===== config.mk =====
export PLATFORM = asap7
export DESIGN_NAME = hazard_ctrl
export DESIGN_NICKNAME = d
export VERILOG_FILES = /design/src/rtl/hazard_ctrl.sv
export SDC_FILE = /design/constraint.sdc
export NUM_CORES = 1
export LEC_CHECK = 0
export BUFFER_PORTS_ARGS = -buffer_cell BUFx4_ASAP7_75t_R
export CORE_UTILIZATION = 50
export CORNER = BC
export DETAILED_ROUTE_END_ITERATION = 10
export HOLD_SLACK_MARGIN = 12.0
export PLACE_DENSITY = 0.83
export SYNTH_ARGS = -nofsm -noshare
export SYNTH_HDL_FRONTEND = slang
export SYNTH_SLANG_ARGS = --single-unit
export TNS_END_PERCENT = 20

===== constraint.sdc =====
# times in ps, capacitances in fF
create_clock -name clk -period 272 [get_ports clk]
set_input_delay 27.2 -clock clk [delete_from_list [all_inputs] [get_ports clk]]
set_output_delay 27.2 -clock clk [all_outputs]
set_load 3 [all_outputs]

===== src/rtl/hazard_ctrl.sv =====
// hazard_ctrl: turns the ID-stage hazard code into PC/IF-ID hold, IF-ID flush
// and ID/EX bubble strobes, registers the EX operand forwarding selects, runs
// the one-cycle load-use stall (with the follow-up MEM/WB forward the detector
// cannot see), and keeps saturating stall/flush debug counters.
module hazard_ctrl #(
    parameter int STALL_CW = 16
) (
    input  logic                clk,
    input  logic                reset,
    input  logic [5:0]          outtype,
    input  logic                valid_d,
    input  logic [4:0]          rs_d,
    input  logic [4:0]          rt_d,
    input  logic [4:0]          ld_dst_e,
    input  logic                branch_taken_e,
    output logic                pc_en,
    output logic                ifid_en,
    output logic                ifid_flush,
    output logic                idex_bubble,
    output logic [1:0]          fwd_a_e,
    output logic [1:0]          fwd_b_e,
    output logic [STALL_CW-1:0] stall_cnt,
    output logic [STALL_CW-1:0] flush_cnt
);

    localparam logic [5:0]          LOAD_USE = 6'b111111;
    localparam logic [STALL_CW-1:0] CNT_ONE  = {{(STALL_CW-1){1'b0}}, 1'b1};

    // Forwarding select encodings shared by both operand muxes.
    localparam logic [1:0] SEL_RF  = 2'b00;
    localparam logic [1:0] SEL_MEM = 2'b01;
    localparam logic [1:0] SEL_WB  = 2'b10;
    localparam logic [1:0] SEL_IMM = 2'b11;

    typedef enum logic {
        RUN   = 1'b0,
        LDFWD = 1'b1
    } state_t;

    state_t              state_q, state_d;
    logic [1:0]          fwd_a_q, fwd_a_d;
    logic [1:0]          fwd_b_q, fwd_b_d;
    logic [STALL_CW-1:0] stall_cnt_q, stall_cnt_d;
    logic [STALL_CW-1:0] flush_cnt_q, flush_cnt_d;
    logic [4:0]          ld_dst_q, ld_dst_d;

    logic       is_load_use;
    logic       stall_now;
    logic [1:0] code_a;
    logic [1:0] code_b;
    logic [1:0] dec_a;
    logic [1:0] dec_b;
    logic       rs_nz;
    logic       rt_nz;
    logic       rs_hit;
    logic       rt_hit;

    function automatic logic [STALL_CW-1:0] sat_inc(input logic [STALL_CW-1:0] v);
        return (&v) ? v : v + CNT_ONE;
    endfunction

    // The load-use code carries no operand fields, so it decodes as "no forward".
    assign is_load_use = (outtype == LOAD_USE);
    assign code_a      = is_load_use ? 2'b00 : outtype[3:2];
    assign code_b      = is_load_use ? 2'b00 : outtype[1:0];

    assign rs_nz  = (rs_d != 5'd0);
    assign rt_nz  = (rt_d != 5'd0);
    // Match against the load held back by the previous stall; register 0 never forwards.
    assign rs_hit = (rs_d == ld_dst_q) && rs_nz;
    assign rt_hit = (rt_d == ld_dst_q) && rt_nz;

    // A taken branch squashes the stalled instruction, so it also cancels the stall.
    assign stall_now   = (state_q == RUN) && valid_d && is_load_use && !branch_taken_e;
    assign pc_en       = !stall_now;
    assign ifid_en     = !stall_now;
    assign ifid_flush  = branch_taken_e;
    assign idex_bubble = stall_now || branch_taken_e;

    assign fwd_a_e   = fwd_a_q;
    assign fwd_b_e   = fwd_b_q;
    assign stall_cnt = stall_cnt_q;
    assign flush_cnt = flush_cnt_q;

    // Decode the detector's operand codes with the register-0 guard.
    always_comb begin
        // NOTE: every always_comb output gets a default first so no path can infer a latch.
        dec_a = SEL_RF;
        dec_b = SEL_RF;
        if (code_a == 2'b01 && rs_nz) begin
            dec_a = SEL_MEM;
        end
        if (code_b == 2'b11) begin
            dec_b = SEL_IMM;
        end else if (code_b == 2'b01 && rt_nz) begin
            dec_b = SEL_MEM;
        end
    end

    // Next state, next forwarding selects and counter updates, in priority order.
    always_comb begin
        state_d     = RUN;
        fwd_a_d     = SEL_RF;
        fwd_b_d     = SEL_RF;
        stall_cnt_d = stall_cnt_q;
        flush_cnt_d = flush_cnt_q;
        ld_dst_d    = ld_dst_q;
        if (branch_taken_e) begin
            flush_cnt_d = sat_inc(flush_cnt_q);
        end else if (stall_now) begin
            state_d     = LDFWD;
            ld_dst_d    = ld_dst_e;
            stall_cnt_d = sat_inc(stall_cnt_q);
        end else if (valid_d) begin
            if (state_q == LDFWD) begin
                // The load has moved to WB; the detector only sees EX/MEM, so add the WB forward here.
                fwd_a_d = rs_hit ? SEL_WB : dec_a;
                if (code_b == 2'b11) begin
                    fwd_b_d = SEL_IMM;
                end else begin
                    fwd_b_d = rt_hit ? SEL_WB : dec_b;
                end
            end else begin
                fwd_a_d = dec_a;
                fwd_b_d = dec_b;
            end
        end
    end

    // State, select and counter registers with synchronous reset.
    always_ff @(posedge clk) begin
        // NOTE: sequential state uses non-blocking assignments so every register samples pre-edge values.
        if (reset) begin
            state_q     <= RUN;
            fwd_a_q     <= SEL_RF;
            fwd_b_q     <= SEL_RF;
            stall_cnt_q <= '0;
            flush_cnt_q <= '0;
            ld_dst_q    <= 5'd0;
        end else begin
            state_q     <= state_d;
            fwd_a_q     <= fwd_a_d;
            fwd_b_q     <= fwd_b_d;
            stall_cnt_q <= stall_cnt_d;
            flush_cnt_q <= flush_cnt_d;
            ld_dst_q    <= ld_dst_d;
        end
    end

endmodule


[Yosys cells after proc, flatten, opt, wreduce, memory -nomap -nowiden]
Cells that the tools add are included.
Operators by class
  add/subtract/negate cells: 2
  multipliers: 0
  div/mod/pow operators: 0
  $lt $le $gt $ge: 0
  equal/unequal tests: 6
  shifts and indexed selects: 0
  mux-type cells: 11
  bitwise logic cells: 5
  reductions and logical operators: 19
Operator list (number)
  $add 16x1->16 const B: 2
  $reduce_and 16->1: 2
  $mux 2: 8
  $eq 5x5->1: 2
  $reduce_bool 5->1: 2
  $logic_and 1x1->1: 7
  $eq 6x6->1 const B: 1
  $not 1->1: 5
  $eq 2x1->1 const B: 2
  $reduce_and 2->1: 2
  $reduce_or 4->1: 1
  $mux 1: 3
  $reduce_and 3->1: 1
  $eq 2x2->1 const B: 1
  $logic_not 1->1: 2
  $reduce_or 2->1: 1
  $logic_or 1x1->1: 1
Storage, ports and cells
  register bits after elaboration: 42
  latch bits: 0
  RAM bits: 0
  bits in read-only memories: 0
  bits of input ports: 25
  output and inout bits: 40
  memories kept: 0

[Logic depth before layout (Yosys ltp)]
Gate-level depths: netlist of the first run.
  depth after elaboration: 9
  depth in mapped cells: 7
  gate-level depth less buffers: 5

[Least setup slack after synthesis of the first run]
Ideal clock, no wire load.
  path type: register to register
  from: register flush_cnt_q[0] (netlist: flush_cnt[0])
  to: register flush_cnt_q[14] (netlist: flush_cnt[14])
  setup time: 15.2 ps
  data arrival time: 202.8 ps
  data required time: 256.8 ps
  slack: 54.0 ps
  cell stages (with the launch flop): 8
  path buffers: 2
  cell sequence: DFFHQNx1 > BUFx6f > OR4x1 > OR5x1 > BUFx3 > OR4x1 > OAI21x1 > AND3x2
Between the ends
  longest elaborated chain between the ends: 3
  elaborated cells between the ends (all ways): 4
  those cells by class: add/sub: 1; bitwise: 1; reduce/logical: 2
Ends and longest elaborated chain
  start: declaration: RTL line 44  | logic [STALL_CW-1:0] flush_cnt_q, flush_cnt_d;
  start signal: assignment: RTL line 145  | flush_cnt_q <= flush_cnt_d;
  parallel branches: the longest is 3 deep, another holds $add 16x1->16
Several ways; the timed one is not identified.
A chain may end at the register's enable or synchronous reset.

[Final worst setup path of the first run]
  from: input port outtype[2]
  to: output port pc_en
Between the ends
  longest elaborated chain between the ends: 4
Ends and longest elaborated chain
  start: declaration: RTL line 10  | input logic [5:0] outtype,
  $eq 6x6->1: RTL line 63  | assign is_load_use = (outtype == LOAD_USE);
  $logic_and 1x1->1 (2 in series): RTL line 74  | assign stall_now = (state_q == RUN) && valid_d && is_load_use && !branch_taken_e;
  $logic_not 1->1: RTL line 75  | assign pc_en = !stall_now;
  end: declaration: RTL line 16  | output logic pc_en,
No other way between the ends.

==> results of run 1 <==
-- layout make-up --
type | instances | area, um^2 | area share, %
timing repair buffer | 77 | 7.52 | 18.4
clock inverter | 1 | 0.102 | 0.249
inverter | 45 | 1.97 | 4.81
multi-input combinational | 153 | 16.4 | 40.0
tap | 58 | 1.69 | 4.13
clock buffer | 7 | 1.04 | 2.53
sequential | 42 | 12.2 | 29.9
-- layer usage --
layer  vias up  GRT usage [%]
M5           0           2.67
M6           0              0
M4          37           2.73
M1         977              -
M7           -              0
M3         132           14.6
M2        1228           16.7
-- final timing paths --
path                 startpoint            end  slack [ps]
hold reg to reg   flush_cnt[15]  flush_cnt[15]          44
hold / removal            reset  stall_cnt[13]          12
setup / recovery     outtype[2]          pc_en          40
setup reg to reg   flush_cnt[1]  flush_cnt[14]          41
-- worst max-delay path: stages --
cell	delay, ps
BUFx2	10
BUFx4	17
AND4x1	30
AND5x1	45
INVx1	38
BUFx4	35
-- state kept, by name, indices dropped and copies added (netlist names) --
signal and cells:
flush_cnt 16, stall_cnt 16, ld_dst_q 5, fwd_a_e 2, fwd_b_e 2, state_q 1
-- power groups by stage --
stage | combinational, uW | sequential [uW] | clock, uW
2_1_floorplan | 22.2 | 243 | 0
3_3_place_gp | 40.2 | 243 | 0
3_5_place_dp | 40.4 | 244 | 0
4_1_cts | 43.5 | 234 | 188
5_1_grt | 45.2 | 234 | 195
6_report | 43.3 | 234 | 187
-- stage by stage --
stage | instance area [um^2] | util [%] | setup WS [ps] | hold WS [ps]
finish | 41.0 | 66.3 | 40.1 | 12.0
global route | 41.0 | 66.3 | 35.5 | 12.5
CTS | 41.0 | 66.3 | 41.1 | 12.3
detailed placement | 39.1 | 63.3 | 44.7 | 43.3
global placement | 39.1 | 63.3 | 48.2 | 43.1
floorplan | 31.3 | - | 54.0 | 30.0
-- logic make-up after synthesis --
family,share of synthesized area (%)
AND/OR/NAND/NOR,28.0
buffers and inverters,8.65
AO/OA/AOI/OAI,15.0
flip-flops,39.1
XOR/XNOR,9.35
-- placed cells by master, fill, tap and decap left out --
master / count
XNOR2x1: 3
BUFx12: 1
BUFx3: 3
AO32x1: 1
NAND3x1: 1
AOI21x1: 5
NAND2x1: 13
BUFx2: 15
OR5x1: 4
AND3x2: 1
XOR2x2: 10
NOR2x1: 7
BUFx24: 1
OR2x2: 7
AND4x1: 4
INVx5: 1
NOR3x1: 2
OR3x1: 16
BUFx4: 64
OR4x1: 11
AOI211x1: 1
AND5x1: 2
DFFHQNx1: 42
XNOR2x2: 5
AO21x1: 7
AND3x1: 14
INVx1: 45
AND2x2: 11
OA21x2: 4
OA211x2: 13
OAI21x1: 11
==> metrics, run 1 <==
number of synthesized register bits=42; die span in y=9.92 um; share of power burned in the clock network=40.3%; fill cell instance count of the final layout=319; post-synthesis to final-layout area growth=30.7%; Placeable Area=61.7 um^2; transition time of the tightest slew-check pin=130 ps; data arrival time of the worst path=205 ps; kind of path behind the tightest hold check=primary input to register; final hold violation count=0; Fmax achieved=4310 MHz; sequential fraction of design power=50.4%; number of buffers added to fix hold violations after cts=10; setup TNS=0 ps; total net switching power=104 uW; via count of the first global-routing pass=2,317; average detailed-routed wire length per instance=1.53 um; layout cell share with drive strength beyond 1=41.8%; number of buffers added by the clock tree synthesis step=5; Die Outline Area=98.3 um^2; Post-Synthesis Cell Area=31.3 um^2; sequential area share after synthesis=39.1%; maximum number of pins on one net before global-route repair=28; Buffers on Ports=64; CTS Root Buffer Type=BUFx2; cell type contributing the most total cell area after synthesis=DFFHQNx1; dominant register cell in the synthesized netlist=DFFHQNx1; Clock Sinks=42; mean instance size in the synthesized netlist=0.126 um^2; number of levels the H-tree was split into=2; GRT Resource Usage Total=7.52%; post-cts repair resize count=0; worst r2r path cells=5; leading cell types by count after synthesis=INVx1, DFFHQNx1, OR3x1; Max-Cap Viols=0; share of Yosys cell area claimed by the top area cell type=39.1%; post-layout net count=349; I/O pins=65; Critical Setup Path Class=primary input to output port; most frequently used cell type in the post-synthesis netlist=INVx1; global-route wire length before repair=982 um; final routed wirelength across all metal layers=586 um; clk_skew=4.60 ps; number of nets produced by synthesis=274; final clock period utilization by the worst path=85.3%; required time of the critical path=245 ps; Final Max Slew Viols=0; cell internal pwr=361 uW; CTS tree=built; Horiz. Die Dim=9.92 um; DRC viols=0; Setup Fix Bufs, Post-CTS=0; Crit Path Max Fanout=12; placed cells=365; Clock Tree Buf Depth=2; Starting DRT DRC Count=69; sort of element at the end of the critical path=output port; VDD IR-drop max=0.00443 V; outcome=finished, final reports clean; Reg clk slew, reported paths=31 ps; Period minus WS final=232 ps; aggregate global routing overflow=0; overall power of the completed layout=465 uW; starting density of the core=50.8%; combinational share of power=9.3%; Max transition margin=59.5%; count of warnings emitted by yosys=1; switching fraction of total power=22.4%; Clk Latency, worst-skew pair=42 ps; diode count=0; Hold Path Cell Cnt=3; half-perimeter wire length of the detailed placement result=457 um; row count=29; weighted congestion reported at the end of routability-driven placement=0.541; RSZ-0062 raised after global routing=false; average vias per placed instance=6.20; count of unique library cells instantiated by Yosys=28; power per cell area=11,400 nW/um^2; wire length on M2=234 um; Area contributors post-synth=DFFHQNx1, INVx1, XOR2x2, OA211x2, OR3x1; remaining antenna violation count=0; final setup fails=0; routed length on M3=271 um; number of detailed-routing iterations run before antenna repair=4; LEAKAGE=0.0271 uW; total M4 wirelength after detailed routing=56 um; critical path launch point type=primary input; Synth async-reset ratio=0%; number of standard cells in the final layout excluding fillers=383; via count of the routed design=2,374; uppermost routed layer=M5; post-synthesis cell count=249
Note: power is estimated with default switching activity, not from simulation.
==> run 2, diff against run 1 <==
--- a/config.mk
+++ b/config.mk
@@ -5,12 +5,13 @@
 export SDC_FILE = /design/constraint.sdc
 export NUM_CORES = 1
 export LEC_CHECK = 0
+export ABC_AREA = 1
 export BUFFER_PORTS_ARGS = -buffer_cell BUFx4_ASAP7_75t_R
 export CORE_UTILIZATION = 50
 export CORNER = BC
 export DETAILED_ROUTE_END_ITERATION = 10
 export HOLD_SLACK_MARGIN = 12.0
-export PLACE_DENSITY = 0.83
+export PLACE_DENSITY = 0.81
 export SYNTH_ARGS = -nofsm -noshare
 export SYNTH_HDL_FRONTEND = slang
 export SYNTH_SLANG_ARGS = --single-unit
==> run 2 against run 1 <==
Effect of this change: sequential power is essentially flat; critical path depth shrank 1; synthesized cell count grew 34%; combinational power grew 32%; fmax grew 7.8%; utilization shrank 4.2 points; hold slack gained 0.34 ps; clock skew shrank 0.23 ps; sequential share of layout area shrank 5.2 points; highest routed layer unchanged.
==> metrics, run 2 <==
remaining antenna violation count=0 (unchanged); maximum number of pins on one net before global-route repair=19 (-32%); final clock period utilization by the worst path=79.1% (-6.1 points); number of detailed-routing iterations run before antenna repair=3 (-1); area occupied by multi-input gates=24.7 um^2 (+50%); count of warnings emitted by yosys=1 (unchanged); number of nets produced by synthesis=359 (+31%); global-route wire length before repair=1250 um (+27%); Clk Latency, worst-skew pair=42 ps (about the same); Placeable Area=79.9 um^2 (+29%); Horiz. Die Dim=11.0 um (+11%); die span in y=11.0 um (+11%); Starting DRT DRC Count=36 (-48%); critical path launch point type=register; average vias per placed instance=6.05 (-2.4%); most frequently used cell type in the post-synthesis netlist=INVx1; Max transition margin=79.7% (+20 points); post-synthesis to final-layout area growth=22.3%; clk_skew=4.37 ps (-0.231 ps); kind of path behind the tightest hold check=primary input to register; setup TNS=0 ps (unchanged); final routed wirelength across all metal layers=738 um (+26%); layout cell share with drive strength beyond 1=38.0% (-3.8 points); Final Max Slew Viols=0 (unchanged); dominant register cell in the synthesized netlist=DFFHQNx1; starting density of the core=50.8% (about the same); DRC viols=0 (unchanged); via count of the first global-routing pass=2,819 (+22%); mean instance size in the synthesized netlist=0.121 um^2 (-3.5%); I/O pins=65 (unchanged); Clock Sinks=42 (unchanged); number of levels the H-tree was split into=2 (unchanged); share of Yosys cell area claimed by the top area cell type=30.2% (-8.9 points); commonest cells after routing, fill and taps aside=BUFx4, INVx1, DFFHQNx1, NOR2x1, NAND2x1; row count=33 (+14%); data arrival time of the worst path=188 ps (-17 ps); half-perimeter wire length of the detailed placement result=604 um (+32%); number of synthesized register bits=42 (unchanged); placed cells=456 (+25%); r2r endpoint=stall_cnt[1]; GRT Resource Usage Total=7.76% (+0.24 points); post-layout net count=429 (+23%); transition time of the tightest slew-check pin=65.0 ps (-64.7 ps); LEAKAGE=0.0311 uW (+15%); post-cts repair resize count=0 (unchanged); worst r2r path cells=9 (+4); Post-Synthesis Cell Area=40.6 um^2 (+29%); Max-Cap Viols=0 (unchanged); Buffers on Ports=64 (unchanged); Critical Setup Path Class=register to output port; Fmax achieved=4650 MHz (+7.8%); end of the critical path=idex_bubble; Period minus WS final=215 ps (-16.7 ps); most common cell after layout, fill and taps aside=BUFx4; Die Outline Area=121 um^2 (+23%); Area contributors post-synth=DFFHQNx1, NOR2x1, OAI21x1, AOI21x1, NAND2x1; diode count=0 (unchanged); Clock Tree Buf Depth=2 (unchanged); Reg clk slew, reported paths=30 ps (about the same); aggregate global routing overflow=0 (unchanged); worst setup slack for register-to-register paths=73 ps (+32 ps); leading cell types by count after synthesis=INVx1, DFFHQNx1, NOR2x1; launching point of the worst reg2reg path=stall_cnt[8]; Synth async-reset ratio=0% (unchanged); average detailed-routed wire length per instance=1.57 um (+2.4%); power per cell area=8770 nW/um^2 (-23%); fill cell instance count of the final layout=447 (+40%); final setup fails=0 (unchanged); final hold violation count=0 (unchanged); CTS tree=built; RSZ-0062 raised after global routing=false; number of buffers added by the clock tree synthesis step=5 (unchanged); VDD IR-drop max=0.00236 V (-47%); cell type contributing the most total cell area after synthesis=DFFHQNx1; outcome=finished, final reports clean; weighted congestion reported at the end of routability-driven placement=0.569 (+5.2%); sequential area share after synthesis=30.2% (-8.9 points); Crit Path Max Fanout=14 (+2); count of unique library cells instantiated by Yosys=29 (+3.6%); Crit. Startpoint=state_q; sort of element at the end of the critical path=output port; footprint of the flip-flops and latches=12.2 um^2 (unchanged); number of standard cells in the final layout excluding fillers=471 (+23%); CTS Root Buffer Type=BUFx2; post-synthesis cell count=334 (+34%); via count of the routed design=2,848 (+20%); required time of the critical path=245 ps (about the same)
-- run 2: kinds of logic after synthesis --
kind of cell / after synthesis / synth area share (%)
buffers and inverters: 71 / 9.02
AOI/OAI and AO/OA: 67 / 18.5
DFF: 42 / 30.2
xor gates and xnor gates: 10 / 3.95
and+or+nand+nor: 144 / 38.3
-- run 2: worst max-delay path, stage by stage (launching register included) --
cell and delay (ps):
DFFHQNx1 48, NAND2x2 17, NOR2x2 22, INVx2 28, NAND2x1 10, BUFx4 22
-- run 2: power by group --
| group | switching (uW) | internal, uW |
|---|---|---|
| Clock | 84.0 | 58.1 |
| Combinational | 27.3 | 29.8 |
| Sequential | 2.18 | 234 |
| Total | 113 | 321 |
-- run 2: what timing repair did --
| item | CTS | global route |
|---|---|---|
| hold buffers | 7 | 0 |
| endpoints found under the hold margin | 12 | 0 |
| setup buffers | 0 | 0 |
-- run 2: final cells by class --
cell class	instances	share of cell area [%]
multi-input combinational	221	49.7
sequential	42	24.7
timing repair buffer	72	14.4
inverter	62	5.82
tap	66	3.88
clock buffer	7	1.35
clock inverter	1	0.206
-- run 2: worst min-delay path by stage --
stage / from / to / slack (ps) / depth (start not counted)
after detailed placement: stall_cnt[15] / stall_cnt[15] / 39 / 1
after CTS: outtype[2] / fwd_a_e[0] / 12 / 4
final: outtype[2] / fwd_a_e[0] / 12 / 4
after global placement: flush_cnt[2] / flush_cnt[2] / 38 / 1
after floorplan: rt_d[4] / fwd_b_e[1] / 31 / 2
after global routing: outtype[2] / fwd_a_e[0] / 12 / 4
-- run 2: per-stage QoR --
step                setup slack [ps]  hold WS (ps)  power (uW)  area (um^2)  util (%)
detailed placement              70.0          38.7         300         48.3      60.5
CTS                             54.9          12.2         436         49.6      62.1
global route                    49.0          12.3         444         49.6      62.1
finish                          56.8          12.3         435         49.6      62.1
global placement                72.4          38.1         300         48.3      60.5
floorplan                       84.1          31.2         280         40.6         -
-- run 2: metal layers --
metal | vias up | track usage, % | wire length [um]
M1 | 1188 | - | -
M2 | 1489 | 16.4 | 281
M3 | 129 | 16.3 | 370
M4 | 42 | 2.61 | 56
M5 | 0 | 2.23 | 29
M6 | 0 | 0 | 0
M7 | - | 0 | 0
==> run 3, diff against run 2 <==
==> constraint.sdc (replaced) <==
# times in ps, capacitances in fF
create_clock -name clk -period 220 [get_ports clk]
set_input_delay 22 -clock clk [delete_from_list [all_inputs] [get_ports clk]]
set_output_delay 22 -clock clk [all_outputs]
set_load 3 [all_outputs]
==> run 3 against run 2 <==
Effect of this change: clock skew is 0.88 ps lower; sequential cell count stayed put; final cell count is 1.7% higher; clock-buffer cell count is 1 higher; sequential power is 23% higher; setup slack worse by 36 ps; die area stayed put; clock power is 23% higher; via count is 0.39% higher; wire length is 4.9% lower; critical endpoint unchanged.
==> metrics, run 3 (synthesis gave the netlist of run 2 again) <==
outcome=finished, final reports clean; Crit Path Max Fanout=12 (-2); critical path launch point type=register; Period minus WS final=199 ps; cell internal pwr=405 uW (+26%); overall power of the completed layout=538 uW (+24%); LEAKAGE=0.0319 uW (+2.5%); starting density of the core=50.8% (unchanged); total net switching power=133 uW (+17%); remaining antenna violation count=0 (unchanged); sort of element at the end of the critical path=output port; post-synthesis to final-layout area growth=24.0%; final routed wirelength across all metal layers=702 um (-4.9%); required time of the critical path=198 ps (-47 ps); crit-path leading delay family=buffers and inverters; average vias per placed instance=5.97 (-1.3%); setup TNS=0 ps (unchanged); Post-Layout Inst Area=50.3 um^2 (+1.4%); Max stage delay on crit path=47 ps (about the same); final clock period utilization by the worst path=90.5%; number of standard cells in the final layout excluding fillers=479 (+1.7%); number of buffers and inverters on the critical path=3 (+1); Starting DRT DRC Count=14 (-61%); diode count=0 (unchanged); post-layout net count=437 (+1.9%); number of buffers added by the clock tree synthesis step=5 (unchanged); share of power burned in the clock network=32.4% (-0.3 points); critical-path cell list=NAND2x2 > NOR2x2 > INVx2 > BUFx3 > NAND2x1 > BUFx4; transition time of the tightest slew-check pin=62.3 ps (-2.65 ps); global-route wire length before repair=1210 um (-3.1%); kind of path behind the tightest hold check=primary input to register; via count of the first global-routing pass=2,834 (+0.53%); Die Outline Area=121 um^2 (unchanged); clk_skew=3.50 ps (-0.876 ps); most common cell after layout, fill and taps aside=BUFx4; switching fraction of total power=24.7% (-1.4 points); Critical Setup Path Class=register to output port; data arrival time of the worst path=177 ps (-11 ps); combinational share of power=13.4% (+0.3 points); GRT Resource Usage Total=7.45% (-0.31 points); average detailed-routed wire length per instance=1.47 um (-6.5%); I/O pins=65 (unchanged); Placeable Area=79.9 um^2 (unchanged); Buffers on Ports=64 (unchanged); Max transition margin=80.5% (+0.83 points); maximum number of pins on one net before global-route repair=16 (-3); layout cell share with drive strength beyond 1=39.2% (+1.2 points); number of detailed-routing iterations run before antenna repair=2 (-1); RSZ-0062 raised after global routing=false; final setup fails=0 (unchanged); row count=33 (unchanged); number of levels the H-tree was split into=2 (unchanged); Clock Sinks=42 (unchanged); Slowest cell on crit path=DFFHQNx1; Clock Tree Buf Depth=2 (unchanged); via count of the routed design=2,859 (+0.39%); Fmax achieved=5020 MHz; placed cells=460 (+0.88%); sequential fraction of design power=54.2% (about the same); CTS tree=built; final hold violation count=0 (unchanged); VDD IR-drop max=0.00295 V (+25%); Final Max Slew Viols=0 (unchanged); half-perimeter wire length of the detailed placement result=573 um (-5.0%); post-cts repair resize count=0 (unchanged); aggregate global routing overflow=0 (unchanged); Reg clk slew, reported paths=29 ps (about the same); DRC viols=0 (unchanged); Horiz. Die Dim=11.0 um (unchanged); commonest cells after routing, fill and taps aside=BUFx4, INVx1, DFFHQNx1, NOR2x1, NAND2x1; CTS Root Buffer Type=BUFx2; Core Util, Final=63.0% (+0.84 points); power per cell area=10,700 nW/um^2 (+22%); Clk Latency, worst-skew pair=40 ps (-2 ps); Max-Cap Viols=0 (unchanged); placed inst area=48.7 um^2 (+0.72%); die span in y=11.0 um (unchanged); weighted congestion reported at the end of routability-driven placement=0.535 (-6.0%)
[run 3: cell types whose count changed in the layout (fill, tap and decap cells not counted), sizes merged]
cell  change
BUF       +9
INV       -1
[run 3: metrics by stage]
stage | hold WS (ps) | setup WS (ps)
final | 13.1 | 20.9
after global routing | 13.2 | 12.9
after CTS | 12.8 | 4.88
after floorplan | 26.0 | 32.1
after global placement | 38.1 | 25.9
after detailed placement | 38.8 | 23.2
[run 3: routing by layer]
metal	GRT usage, %	wire, um	vias to the layer above
M1	-	-	1204
M2	15.9	272	1509
M3	15.1	339	109
M4	2.88	60	37
M5	2.30	29	0
M6	0	0	0
M7	0	0	-
[run 3: what timing repair did]
item / 4_1_cts / 5_1_grt
hold buffers: 10 / 0
hold endpoints to repair: 13 / 0
setup buffers: 0 / 1
setup endpoints to repair: 0 / 1
[run 3: area by class of cell]
cell class / count / area, um^2
inverters: 62 / 2.89
clock buffers: 8 / 0.787
fillers: 440 / 29.6
multi-input cells: 221 / 24.7
flip-flops and latches: 42 / 12.2
well taps: 66 / 1.92
repair buffers: 80 / 7.79
[run 3: worst min-delay path: cells and delay by family]
kind                   cells  cell delay (ps)
AO/OA/AOI/OAI              1                8
buffers and inverters      2               35
[run 3: path summary, 6_finish.rpt]
kind                      from       endpoint  slack, ps  cells after the start
setup / recovery       state_q    idex_bubble         21                      6
hold / removal           reset  flush_cnt[14]         13                      3
setup reg to reg  stall_cnt[8]   stall_cnt[1]         25                      9
hold reg to reg   flush_cnt[2]   flush_cnt[2]         40                      1
[run 3: power by group through the flow]
stage / Sequential [uW] / Clock, uW / Combinational (uW)
after floorplan: 303 / 0 / 43.9
after global placement: 303 / 0 / 68.3
after detailed placement: 303 / 0 / 68.6
after CTS: 291 / 176 / 72.7
after global routing: 292 / 183 / 75.2
final: 291 / 174 / 72.2
